--- src/rtl/seq_demux_pkg.sv ---
// seq_demux_pkg: shared constants and helpers for the 4-bit, 8-lane distribution datapath.
//   DATA_NBITS     - width of one lane value
//   NUM_LANES      - number of output lanes
//   SEL_NBITS      - width of the lane select field
//   XFER_CNT_NBITS - width of the saturating transfer counter
package seq_demux_pkg;

  localparam int unsigned DATA_NBITS     = 4;
  localparam int unsigned NUM_LANES      = 8;
  localparam int unsigned SEL_NBITS      = 3;
  localparam int unsigned XFER_CNT_NBITS = 8;

  typedef logic [DATA_NBITS-1:0]     lane_data_t;
  typedef logic [XFER_CNT_NBITS-1:0] xfer_cnt_t;

  // Increment that sticks at the all-ones value.
  function automatic xfer_cnt_t sat_inc(input xfer_cnt_t value);
    return (&value) ? value : value + xfer_cnt_t'(1);
  endfunction

endpackage

--- src/rtl/demux_lane_buf.sv ---
// demux_lane_buf: one-entry output buffer for a single demux lane.
// Ports:
//   clk        - clock, rising edge
//   reset      - asynchronous active-low reset
//   load       - write load_data into the buffer this cycle (only asserted when can_accept)
//   load_data  - value to store
//   deq_rdy    - consumer accepts the held value this cycle
//   full       - buffer holds valid data (lane valid)
//   data       - held value
//   can_accept - buffer is empty or is being drained this cycle
module demux_lane_buf
  import seq_demux_pkg::*;
(
  input  logic       clk,
  input  logic       reset,
  input  logic       load,
  input  lane_data_t load_data,
  input  logic       deq_rdy,
  output logic       full,
  output lane_data_t data,
  output logic       can_accept
);

  logic       full_q, full_d;
  lane_data_t data_q, data_d;

  // Pass-through ready: a full buffer still accepts when it drains in the same cycle.
  assign can_accept = !full_q || deq_rdy;

  always_comb begin
    full_d = full_q;
    data_d = data_q;
    if (load) begin
      // A simultaneous dequeue is covered too: the slot stays occupied by the new value.
      full_d = 1'b1;
      data_d = load_data;
    end else if (full_q && deq_rdy) begin
      full_d = 1'b0;
    end
  end

  always_ff @(posedge clk or negedge reset) begin
    if (!reset) begin
      full_q <= 1'b0;
      data_q <= '0;
    end else begin
      full_q <= full_d;
      data_q <= data_d;
    end
  end

  assign full = full_q;
  assign data = data_q;

endmodule

--- src/rtl/seq_demux_4b_1to8.sv ---
// seq_demux_4b_1to8: registered 1-to-8 demultiplexer for 4-bit values with per-lane
// one-entry buffers, unicast or broadcast routing and a saturating transfer counter.
// Ports:
//   clk, reset          - clock (rising edge), asynchronous active-low reset
//   in_val/in_rdy       - input handshake; in_rdy is combinational from lane state and out_rdy
//   in_data             - input value
//   in_sel              - destination lane (ignored when in_bcast=1)
//   in_bcast            - write in_data to all lanes; fires only when every lane can accept
//   out_val/out_rdy     - per-lane output handshake (bit i = lane i)
//   out0..out7          - lane data registers
//   xfer_count          - accepted input transfers, saturating at 255
module seq_demux_4b_1to8
  import seq_demux_pkg::*;
(
  input  logic                 clk,
  input  logic                 reset,
  input  logic                 in_val,
  output logic                 in_rdy,
  input  logic [DATA_NBITS-1:0] in_data,
  input  logic [SEL_NBITS-1:0] in_sel,
  input  logic                 in_bcast,
  output logic [NUM_LANES-1:0] out_val,
  input  logic [NUM_LANES-1:0] out_rdy,
  output logic [DATA_NBITS-1:0] out0,
  output logic [DATA_NBITS-1:0] out1,
  output logic [DATA_NBITS-1:0] out2,
  output logic [DATA_NBITS-1:0] out3,
  output logic [DATA_NBITS-1:0] out4,
  output logic [DATA_NBITS-1:0] out5,
  output logic [DATA_NBITS-1:0] out6,
  output logic [DATA_NBITS-1:0] out7,
  output logic [XFER_CNT_NBITS-1:0] xfer_count
);

  logic [NUM_LANES-1:0] lane_can_accept;
  logic [NUM_LANES-1:0] lane_full;
  logic [NUM_LANES-1:0] lane_load;
  lane_data_t           lane_data [NUM_LANES];
  logic                 in_fire;
  xfer_cnt_t            xfer_count_q;

  // Broadcast is all-or-nothing, so it needs every lane ready at once.
  assign in_rdy  = in_bcast ? (&lane_can_accept) : lane_can_accept[in_sel];
  assign in_fire = in_val && in_rdy;

  always_comb begin
    lane_load = '0;
    for (int unsigned i = 0; i < NUM_LANES; i++) begin
      lane_load[i] = in_fire && (in_bcast || (in_sel == SEL_NBITS'(i)));
    end
  end

  for (genvar g = 0; g < NUM_LANES; g++) begin : g_lane
    demux_lane_buf u_lane_buf (
      .clk        (clk),
      .reset      (reset),
      .load       (lane_load[g]),
      .load_data  (in_data),
      .deq_rdy    (out_rdy[g]),
      .full       (lane_full[g]),
      .data       (lane_data[g]),
      .can_accept (lane_can_accept[g])
    );
  end

  // A broadcast counts as a single transfer.
  always_ff @(posedge clk or negedge reset) begin
    if (!reset) begin
      xfer_count_q <= '0;
    end else if (in_fire) begin
      xfer_count_q <= sat_inc(xfer_count_q);
    end
  end

  assign out_val    = lane_full;
  assign xfer_count = xfer_count_q;
  assign out0       = lane_data[0];
  assign out1       = lane_data[1];
  assign out2       = lane_data[2];
  assign out3       = lane_data[3];
  assign out4       = lane_data[4];
  assign out5       = lane_data[5];
  assign out6       = lane_data[6];
  assign out7       = lane_data[7];

endmodule
--- config.mk ---
export PLATFORM = asap7
export DESIGN_NAME = seq_demux_4b_1to8
export DESIGN_NICKNAME = d
export VERILOG_FILES = /design/src/rtl/seq_demux_pkg.sv /design/src/rtl/demux_lane_buf.sv /design/src/rtl/seq_demux_4b_1to8.sv
export SDC_FILE = /design/constraint.sdc
export NUM_CORES = 1
export LEC_CHECK = 0
export BUFFER_PORTS_ARGS = -buffer_cell BUFx2_ASAP7_75t_R
export CAP_MARGIN = 20
export CORE_MARGIN = 1.5
export CORE_UTILIZATION = 40
export CORNER = WC
export DETAILED_ROUTE_END_ITERATION = 16
export PLACE_DENSITY_LB_ADDON = 0.2
export SYNTH_ARGS = -nofsm -noshare
export SYNTH_HDL_FRONTEND = slang
export SYNTH_SLANG_ARGS = --single-unit
--- constraint.sdc ---
# times in ps, capacitances in fF
create_clock -name clk -period 440 [get_ports clk]
set_clock_uncertainty 20 [all_clocks]
set_input_delay 66 -clock clk [delete_from_list [all_inputs] [get_ports clk]]
set_output_delay 66 -clock clk [all_outputs]
set_load 1 [all_outputs]
==> results.toml, run 1 <==
[timing]
post-route-period-util_pct = 121
tightestPinTransition_ps = 126
fmax_ghz = 1.87
drv_slew = 0
period_needed_ps = 534
setup_slack_ps = -94.1
whs_ps = 8.32
hold_viol_final = 0
rsz0062_at_grt = "yes"
relSlewSlack_pct = 60.5
setup_viol = 49

[clock_network]
numCtsBuffers = 5
insertion_delay_ps = 84
clock_sinks = 48
clockBufferDepth = 2
cts_tree = "built"
clockRootBuffer = "BUFx2"
path_clk_slew_ps = 65
htreeDepth = 2

[synth]
syn_inst = 266
synth-async-reset-ratio_pct = 100
synth.distinct_cells = 27
synth_seq_cells = 48
synth_common_cells = "60 x INVx1, 48 x DFFASRHQNx1, 33 x AO21x1, 26 x NOR2x1, 15 x AND3x1"
yosys.area.top_type = "DFFASRHQNx1"
synth_top_area_share_pct = 49.8
yosys_warnings = 1
synth_ff_type = "DFFASRHQNx1"
yosysMostFrequentCell = "INVx1"
synth_area_sq_um = 36.5
syn_avg_cell_area_sq_um = 0.137
yosysSeqAreaShare_pct = 49.8
synthTopCellsByArea = "DFFASRHQNx1 50%, AO21x1 7.9%, INVx1 7.2%"

[route]
routed_wl_microns = 832
vias = 2871
m3_length_microns = 398
viasPerCell = 5.77
wl_m2_microns = 327
wl_per_cell_microns = 1.67
firstDrtPassIters = 2
dr.first_iter.drc_count = 52
drc = 0
wl_m4_microns = 72
ant_nets = 0

[finish]
drive_gt1_share_pct = 43.3
utilization_pct = 57.3
layout.nets = 449
finalInstanceArea_sq_um = 50.0
multiInputGateArea_sq_um = 13.9
regArea_sq_um = 18.2
antennaDiodeCount = 0
syn2layout_area_growth_pct = 36.7
num-fill-cells = 493

[outcome]
status = "finished, violations left"
violations = "setup timing"

[flow_run]
drv_cap = 0

[die]
die_h_microns = 12.6
ioPinCount = 68
dieArea_sq_um = 158
core-area_sq_um = 87.2
start_util_pct = 41.9
rows = 34
die_x_microns = 12.6

[worst_setup_path]
cp.required_ps = 354
critPathLaunchType = "register"
crit_type = "register to output pin"
cp_max_fo = 2
cp-startpoint = "g_lane[5].u_lane_buf.full"
r2r_start = "g_lane[5].u_lane_buf.full"
worstPathArrival_ps = 448
end_kind = "output pin"

[power_and_ir_drop]
p_leak_nw = 515
p_per_area_mw_per_mm2 = 5880
power_w = 0.000294
ir_drop_mv = 2.00

[global_routing]
grt_max_degree = 30
grt_pass1_vias = 2671
grt_usage_pct = 6.41
overflow = 0
grt_first_pass_wirelength_mm = 1.35

[placed_design]
gp_congestion = 0.519
dp_hpwl_microns = 621
port_buffers = 67
place_area_sq_um = 46.1

[worst_hold_path]
hold_start = "out_rdy[7]"
hold_path_class = "input port to register"
-- per-stage QoR --
step	worst slack [ps]	instances	setup TNS [ps]
2_1_floorplan	-30.4	313	-646
3_3_place_gp	-45.2	460	-1528
3_5_place_dp	-48.1	460	-1608
4_1_cts	-98.8	497	-3607
5_1_grt	-110	498	-4124
6_report	-94.1	498	-3558
-- final timing paths --
check	cells past startpoint	slack (ps)	to
max in group asynchronous	5	277	g_lane[6].u_lane_buf.full
min reg2reg	1	64	xfer_count[7]
min in group asynchronous	4	13	g_lane[4].u_lane_buf.data[3]
max reg2reg	10	-90	g_lane[0].u_lane_buf.data[0]
min	4	8	g_lane[7].u_lane_buf.full
max	6	-94	in_rdy
-- final cells by class --
class	count	share of cell area (%)
clock buffer	5	0.730
clock inverter	2	0.292
inverter	60	5.25
multi-input combinational	137	27.8
sequential	48	36.4
tap	68	3.97
tie	48	4.20
timing repair buffer	130	21.4
-- flip-flops by register name, summed over array words and instances (netlist names) --
register / flops
g_lane.u_lane_buf.full: 8
xfer_count: 8
g_lane.u_lane_buf.data: 32
-- where the power goes --
| part | switching, W | internal [W] | total, W |
|---|---|---|---|
| logic | 0.0000516 | 0.0000670 | 0.000119 |
| clock network | 0.0000317 | 0.0000108 | 0.0000425 |
| registers | 0.0000142 | 0.000118 | 0.000132 |
-- timing repair --
action | in CTS | in global routing
gates cloned | 1 | 0
hold buffers | 13 | 0
setup buffers | 16 | 3
resized for setup | 26 | 8
pin swaps | 16 | 9
setup endpoints to repair | 46 | 49
endpoints found under the hold margin | 41 | 0
-- critical path: stages, from the launching register on --
cell and delay (ps):
DFFASRHQNx1 105, OR3x1 46, OA211x2 53, OR4x1 63
AO21x1 42, BUFx6f 29, BUFx3 26
-- per-layer routing --
metal  global-route usage [%]  vias to the layer above  part of all wire, %
M3                       12.9                      161                   48
M4                       2.11                       40                  8.7
M7                          0                        -                    0
M6                          0                        0                    0
M5                       1.82                        0                  4.1
M2                       14.3                     1557                   39
M1                          -                     1113                    -
-- cells by family after synthesis --
family / share of synthesized area [%]
buffers and inverters: 12.6
AO/OA/AOI/OAI: 18.6
AND/OR/NAND/NOR: 15.7
flip-flops: 49.8
XOR/XNOR: 3.15
other: 0.120
-- layout by cell type (no fill, tap or decap), types with 3 or more instances in the layout --
| master | n |
|---|---|
| NOR2x1 | 26 |
| XNOR2x2 | 5 |
| OR4x1 | 3 |
| OA21x2 | 9 |
| AND3x1 | 15 |
| DFFASRHQNx1 | 48 |
| INVx1 | 60 |
| OA211x2 | 12 |
| AND4x2 | 4 |
| AO21x1 | 33 |
| OAI21x1 | 3 |
| NAND2x2 | 3 |
| BUFx2 | 109 |
| BUFx3 | 11 |
| AO21x2 | 7 |
| TIEHIx1 | 48 |
| OR2x2 | 4 |
| BUFx6f | 13 |
No activity file was read; power rests on OpenSTA's default activity.
==> run 2, diff against run 1 <==
--- a/config.mk
+++ b/config.mk
@@ -8,7 +8,7 @@
 export BUFFER_PORTS_ARGS = -buffer_cell BUFx2_ASAP7_75t_R
 export CAP_MARGIN = 20
 export CORE_MARGIN = 1.5
-export CORE_UTILIZATION = 40
+export CORE_UTILIZATION = 35
 export CORNER = WC
 export DETAILED_ROUTE_END_ITERATION = 16
 export PLACE_DENSITY_LB_ADDON = 0.2
==> run 2 against run 1 <==
Effect of this change: the run still ends with setup timing unresolved; global-route usage down 0.47 points; fmax down 2.3%; register-to-register slack worse by 9 ps.
==> results.toml, run 2 (same netlist as run 1, synthesis figures left out) <==
[outcome]
status = "finished, violations left"
violations = "setup timing"

[finish]
largest_register_ffs = 32
finalInstanceArea_sq_um = 50.5
final_common_cell = "BUFx2"
final_cell_mix = "117 x BUFx2, 60 x INVx1, 48 x DFFASRHQNx1, 48 x TIEHIx1, 33 x AO21x1"
antennaDiodeCount = 0
layout.nets = 456
syn2layout_area_growth_pct = 38.2
drive_gt1_share_pct = 44.3
stdcell_count = 512
num-fill-cells = 562

[global_routing]
grt_first_pass_wirelength_mm = 1.33
m4_usage_pct = 2.20
grt.m3_usage_pct = 11.6
overflow = 0
grt_pass1_vias = 2678
grt_use_m2_pct = 13.1
grt-busiest-layer = "M2"
grt_usage_pct = 5.93
grt_max_degree = 27

[worst_hold_path]
hold_start = "in_val"
hold_path_class = "input port to register"

[placed_design]
place_area_sq_um = 46.2
place_ws_ps = -45.0
dpl.cell_count = 466
dp_hpwl_microns = 628
gp_congestion = 0.521
port_buffers = 67

[worst_setup_path]
end_kind = "output pin"
r2r_start = "g_lane[5].u_lane_buf.full"
cp_max_fo = 2
cp-startpoint = "g_lane[5].u_lane_buf.full"
critPathLaunchType = "register"
cp.required_ps = 354
crit_type = "register to output pin"
worstPathArrival_ps = 461

[flow_run]
drv_cap = 0

[clock_network]
clockRootBuffer = "BUFx2"
cts_tree = "built"
clockBufferDepth = 2
numCtsBuffers = 5
insertion_delay_ps = 90
clock_sinks = 48
path_clk_slew_ps = 74
htreeDepth = 2

[timing]
fmax_ghz = 1.83
setup_slack_ps = -107
drv_slew = 0
setup_viol = 49
tightestPinTransition_ps = 163
relSlewSlack_pct = 49.1
hold_viol_final = 0
post-route-period-util_pct = 124
rsz0062_at_grt = "yes"
period_needed_ps = 547

[route]
wl_per_cell_microns = 1.65
routed_wl_microns = 845
wl_m4_microns = 69
viasPerCell = 5.63
ant_nets = 0
wl_m2_microns = 336
dr.first_iter.drc_count = 38
drc = 0
firstDrtPassIters = 2
vias = 2885
m3_length_microns = 400

[die]
start_util_pct = 36.0
dieArea_sq_um = 175
core-area_sq_um = 101
rows = 37
ioPinCount = 68
die_x_microns = 13.2
die_h_microns = 13.2

[power_and_ir_drop]
ir_drop_mv = 2.59
p_leak_nw = 515
p_per_area_mw_per_mm2 = 5910
[run 2: per-stage QoR]
| stage | hold slack [ps] | setup TNS, ps | utilization [%] | total power, W |
|---|---|---|---|---|
| floorplan | 17.8 | -646 | - | 0.000205 |
| finish | 15.9 | -3889 | 49.8 | 0.000298 |
| CTS | 1.41 | -3088 | 49.3 | 0.000301 |
| global placement | 64.7 | -1550 | 45.6 | 0.000242 |
| global route | 9.36 | -4504 | 49.8 | 0.000313 |
| detailed placement | 66.9 | -1618 | 45.6 | 0.000243 |
[run 2: routing by layer]
metal  up-vias  share of wire (%)
M6           0                  0
M7           -                  0
M3         171                 47
M4          47                8.2
M1        1129                  -
M2        1538                 40
M5           0                4.5
[run 2: power breakdown]
part / total, W / internal [W] / switching [W]
registers: 0.000132 / 0.000118 / 0.0000141
clock network: 0.0000474 / 0.0000126 / 0.0000348
logic: 0.000119 / 0.0000669 / 0.0000515
total: 0.000298 / 0.000198 / 0.000100
[run 2: worst paths after layout]
kind	to	slack [ps]	cells after the start
max	in_rdy	-107	6
min	xfer_count[7]	16	3
max reg2reg	g_lane[1].u_lane_buf.data[2]	-99	9
min reg2reg	xfer_count[7]	64	1
max in group asynchronous	g_lane[6].u_lane_buf.data[2]	302	4
min in group asynchronous	g_lane[1].u_lane_buf.data[1]	26	4
[run 2: what timing repair did]
| action | CTS | global route |
|---|---|---|
| hold buffers | 15 | 4 |
| setup buffers | 16 | 4 |
| pin swaps | 13 | 9 |
| resized for setup | 22 | 9 |
| cloned | 1 | 0 |
| endpoints found under the setup margin | 47 | 49 |
| hold endpoints to repair | 51 | 10 |
[run 2: critical path, cell delays in order, from the launching register on]
cell and delay [ps]:
DFFASRHQNx1 108, OR3x1 48, OA211x2 52, OR4x1 64, AO21x1 43, BUFx6f 30, BUFx3 26
[run 2: final cells by class]
type,instances,area (sq um),area share [%]
clock inverters,3,0.277,0.549
clock buffers,5,0.365,0.722
flip-flops and latches,48,18.2,36.0
repair buffers,137,10.9,21.6
multi-input cells,137,13.9,27.5
tie cells,48,2.10,4.16
well taps,74,2.16,4.27
inverters,60,2.62,5.20
==> run 3, diff against run 2 <==
==> constraint.sdc (replaced) <==
# times in ps, capacitances in fF
create_clock -name clk -period 610 [get_ports clk]
set_clock_uncertainty 20 [all_clocks]
set_input_delay 91.5 -clock clk [delete_from_list [all_inputs] [get_ports clk]]
set_output_delay 91.5 -clock clk [all_outputs]
set_load 1 [all_outputs]
==> run 3 against run 2 <==
Effect of this change: the flow now finishes without violations; hold slack got worse by 9.4 ps; critical path depth fell by 1; flip-flop and latch count did not move.
==> results.toml, run 3 (same netlist as run 1, synthesis figures left out) <==
[worst_setup_path]
crit_slowest_cell = "DFFASRHQNx1"
ff2ff_setup_slack_ps = 92
crit_family = "simple AND/OR/NAND/NOR gates"
end_kind = "output pin"
reg2reg_to = "xfer_count[3]"
path_depth = 5
critPathLaunchType = "register"
reg2regPathDepth = 7
cp.required_ps = 499
r2r_start = "g_lane[6].u_lane_buf.full"
crit_chain = "OR3x1, OA211x2, OR4x1, AO21x2, BUFx2"
cpPeakStageDelay_ps = 114
critPathBufInv = 1
crit_type = "register to output pin"
cp_max_fo = 12
worstPathArrival_ps = 473

[die]
dieArea_sq_um = 175
die_x_microns = 13.2
die_h_microns = 13.2
ioPinCount = 68
core-area_sq_um = 101
start_util_pct = 36.0
rows = 37

[route]
viasPerCell = 5.61
wl_per_cell_microns = 1.68
routed_wl_microns = 757
m3_length_microns = 338
firstDrtPassIters = 3
wl_m2_microns = 331
ant_nets = 0
wl_m4_microns = 54
routed.top_layer = "M5"
drc = 0
vias = 2531
dr.first_iter.drc_count = 41

[global_routing]
grt_first_pass_wirelength_mm = 1.22
grt_usage_pct = 5.33
overflow = 0
grt_pass1_vias = 2320
grt_max_degree = 33

[finish]
syn2layout_area_growth_pct = 23.4
layout.nets = 395
drive_gt1_share_pct = 34.7
finalInstanceArea_sq_um = 45.1
stdcell_count = 451
final_cell_mix = "79 x BUFx2, 60 x INVx1, 48 x DFFASRHQNx1, 48 x TIEHIx1, 32 x AO21x1"
antennaDiodeCount = 0
final_common_cell = "BUFx2"
num-fill-cells = 569
largest_register_ffs = 32

[timing]
fmax_ghz = 1.71
tightestPinTransition_ps = 150
relSlewSlack_pct = 53.0
rsz0062_at_grt = "no"
fin_setup_tns_ps = 0
period_needed_ps = 584
post-route-period-util_pct = 95.8
hold_viol_final = 0
setup_viol = 0
setup_slack_ps = 25.5
drv_slew = 0

[placed_design]
dp_hpwl_microns = 590
gp_congestion = 0.511
place_ws_ps = 42.5
port_buffers = 67
dpl.cell_count = 437
place_area_sq_um = 43.9

[power_and_ir_drop]
power_w = 0.000206
p_per_area_mw_per_mm2 = 4570
p_leak_nw = 410
ir_drop_mv = 1.48

[clock_network]
clockBufferDepth = 2
cts_tree = "built"
numCtsBuffers = 5
htreeDepth = 2
clock_sinks = 48
path_clk_slew_ps = 67
clockRootBuffer = "BUFx2"
insertion_delay_ps = 87

[outcome]
status = "finished, final reports clean"

[flow_run]
drv_cap = 0

[worst_hold_path]
hold_path_class = "input port to async pin"
## run 3: layout make-up
type / count / area, sq um / share of cell area (%)
sequential: 48 / 18.2 / 40.4
clock inverter: 2 / 0.160 / 0.356
clock buffer: 6 / 0.569 / 1.26
timing repair buffer: 76 / 5.57 / 12.4
multi-input combinational: 137 / 13.7 / 30.4
inverter: 60 / 2.62 / 5.82
tap: 74 / 2.16 / 4.79
tie: 48 / 2.10 / 4.66
## run 3: worst max-delay path by stage
stage | start | endpoint | slack (ps)
floorplan | in_sel[1] | in_rdy | 109
global placement | in_sel[0] | xfer_count[6] | 49
detailed placement | in_sel[0] | xfer_count[3] | 43
CTS | g_lane[5].u_lane_buf.full | in_rdy | 18
global route | g_lane[5].u_lane_buf.full | in_rdy | 4
finish | g_lane[5].u_lane_buf.full | in_rdy | 26
## run 3: timing repair
| action | in CTS | in global routing |
|---|---|---|
| gates resized for setup | 1 | 0 |
| setup buffers | 1 | 2 |
| hold buffers | 2 | 1 |
| endpoints found under the setup margin | 1 | 1 |
| hold endpoints to repair | 17 | 1 |
## run 3: per-stage QoR
step | util (%) | hold slack, ps
after floorplan | - | 43.3
after global placement | 43.3 | 65.4
after detailed placement | 43.3 | 67.1
after CTS | 44.2 | 3.45
after global routing | 44.5 | 0.400
final | 44.5 | 6.50
## run 3: worst register-to-register path: stages (launching register included)
cell,delay (ps)
DFFASRHQNx1,109
OA22x2,43
OA211x2,38
AND3x1,60
AO21x2,63
BUFx3,52
AND5x1,67
XNOR2x1,35
## run 3: where the power goes
part           leakage (nW)   total, W  internal [W]  switching (W)
Combinational           282  0.0000734     0.0000392      0.0000339
Sequential              116  0.0000954     0.0000852      0.0000101
Clock                  11.4  0.0000371     0.0000134      0.0000237
## run 3: layer usage
layer	vias to the layer above	track usage, %
M1	1007	-
M2	1357	12.4
M3	126	9.89
M4	41	2.17
M5	0	1.73
M6	0	0
M7	-	0
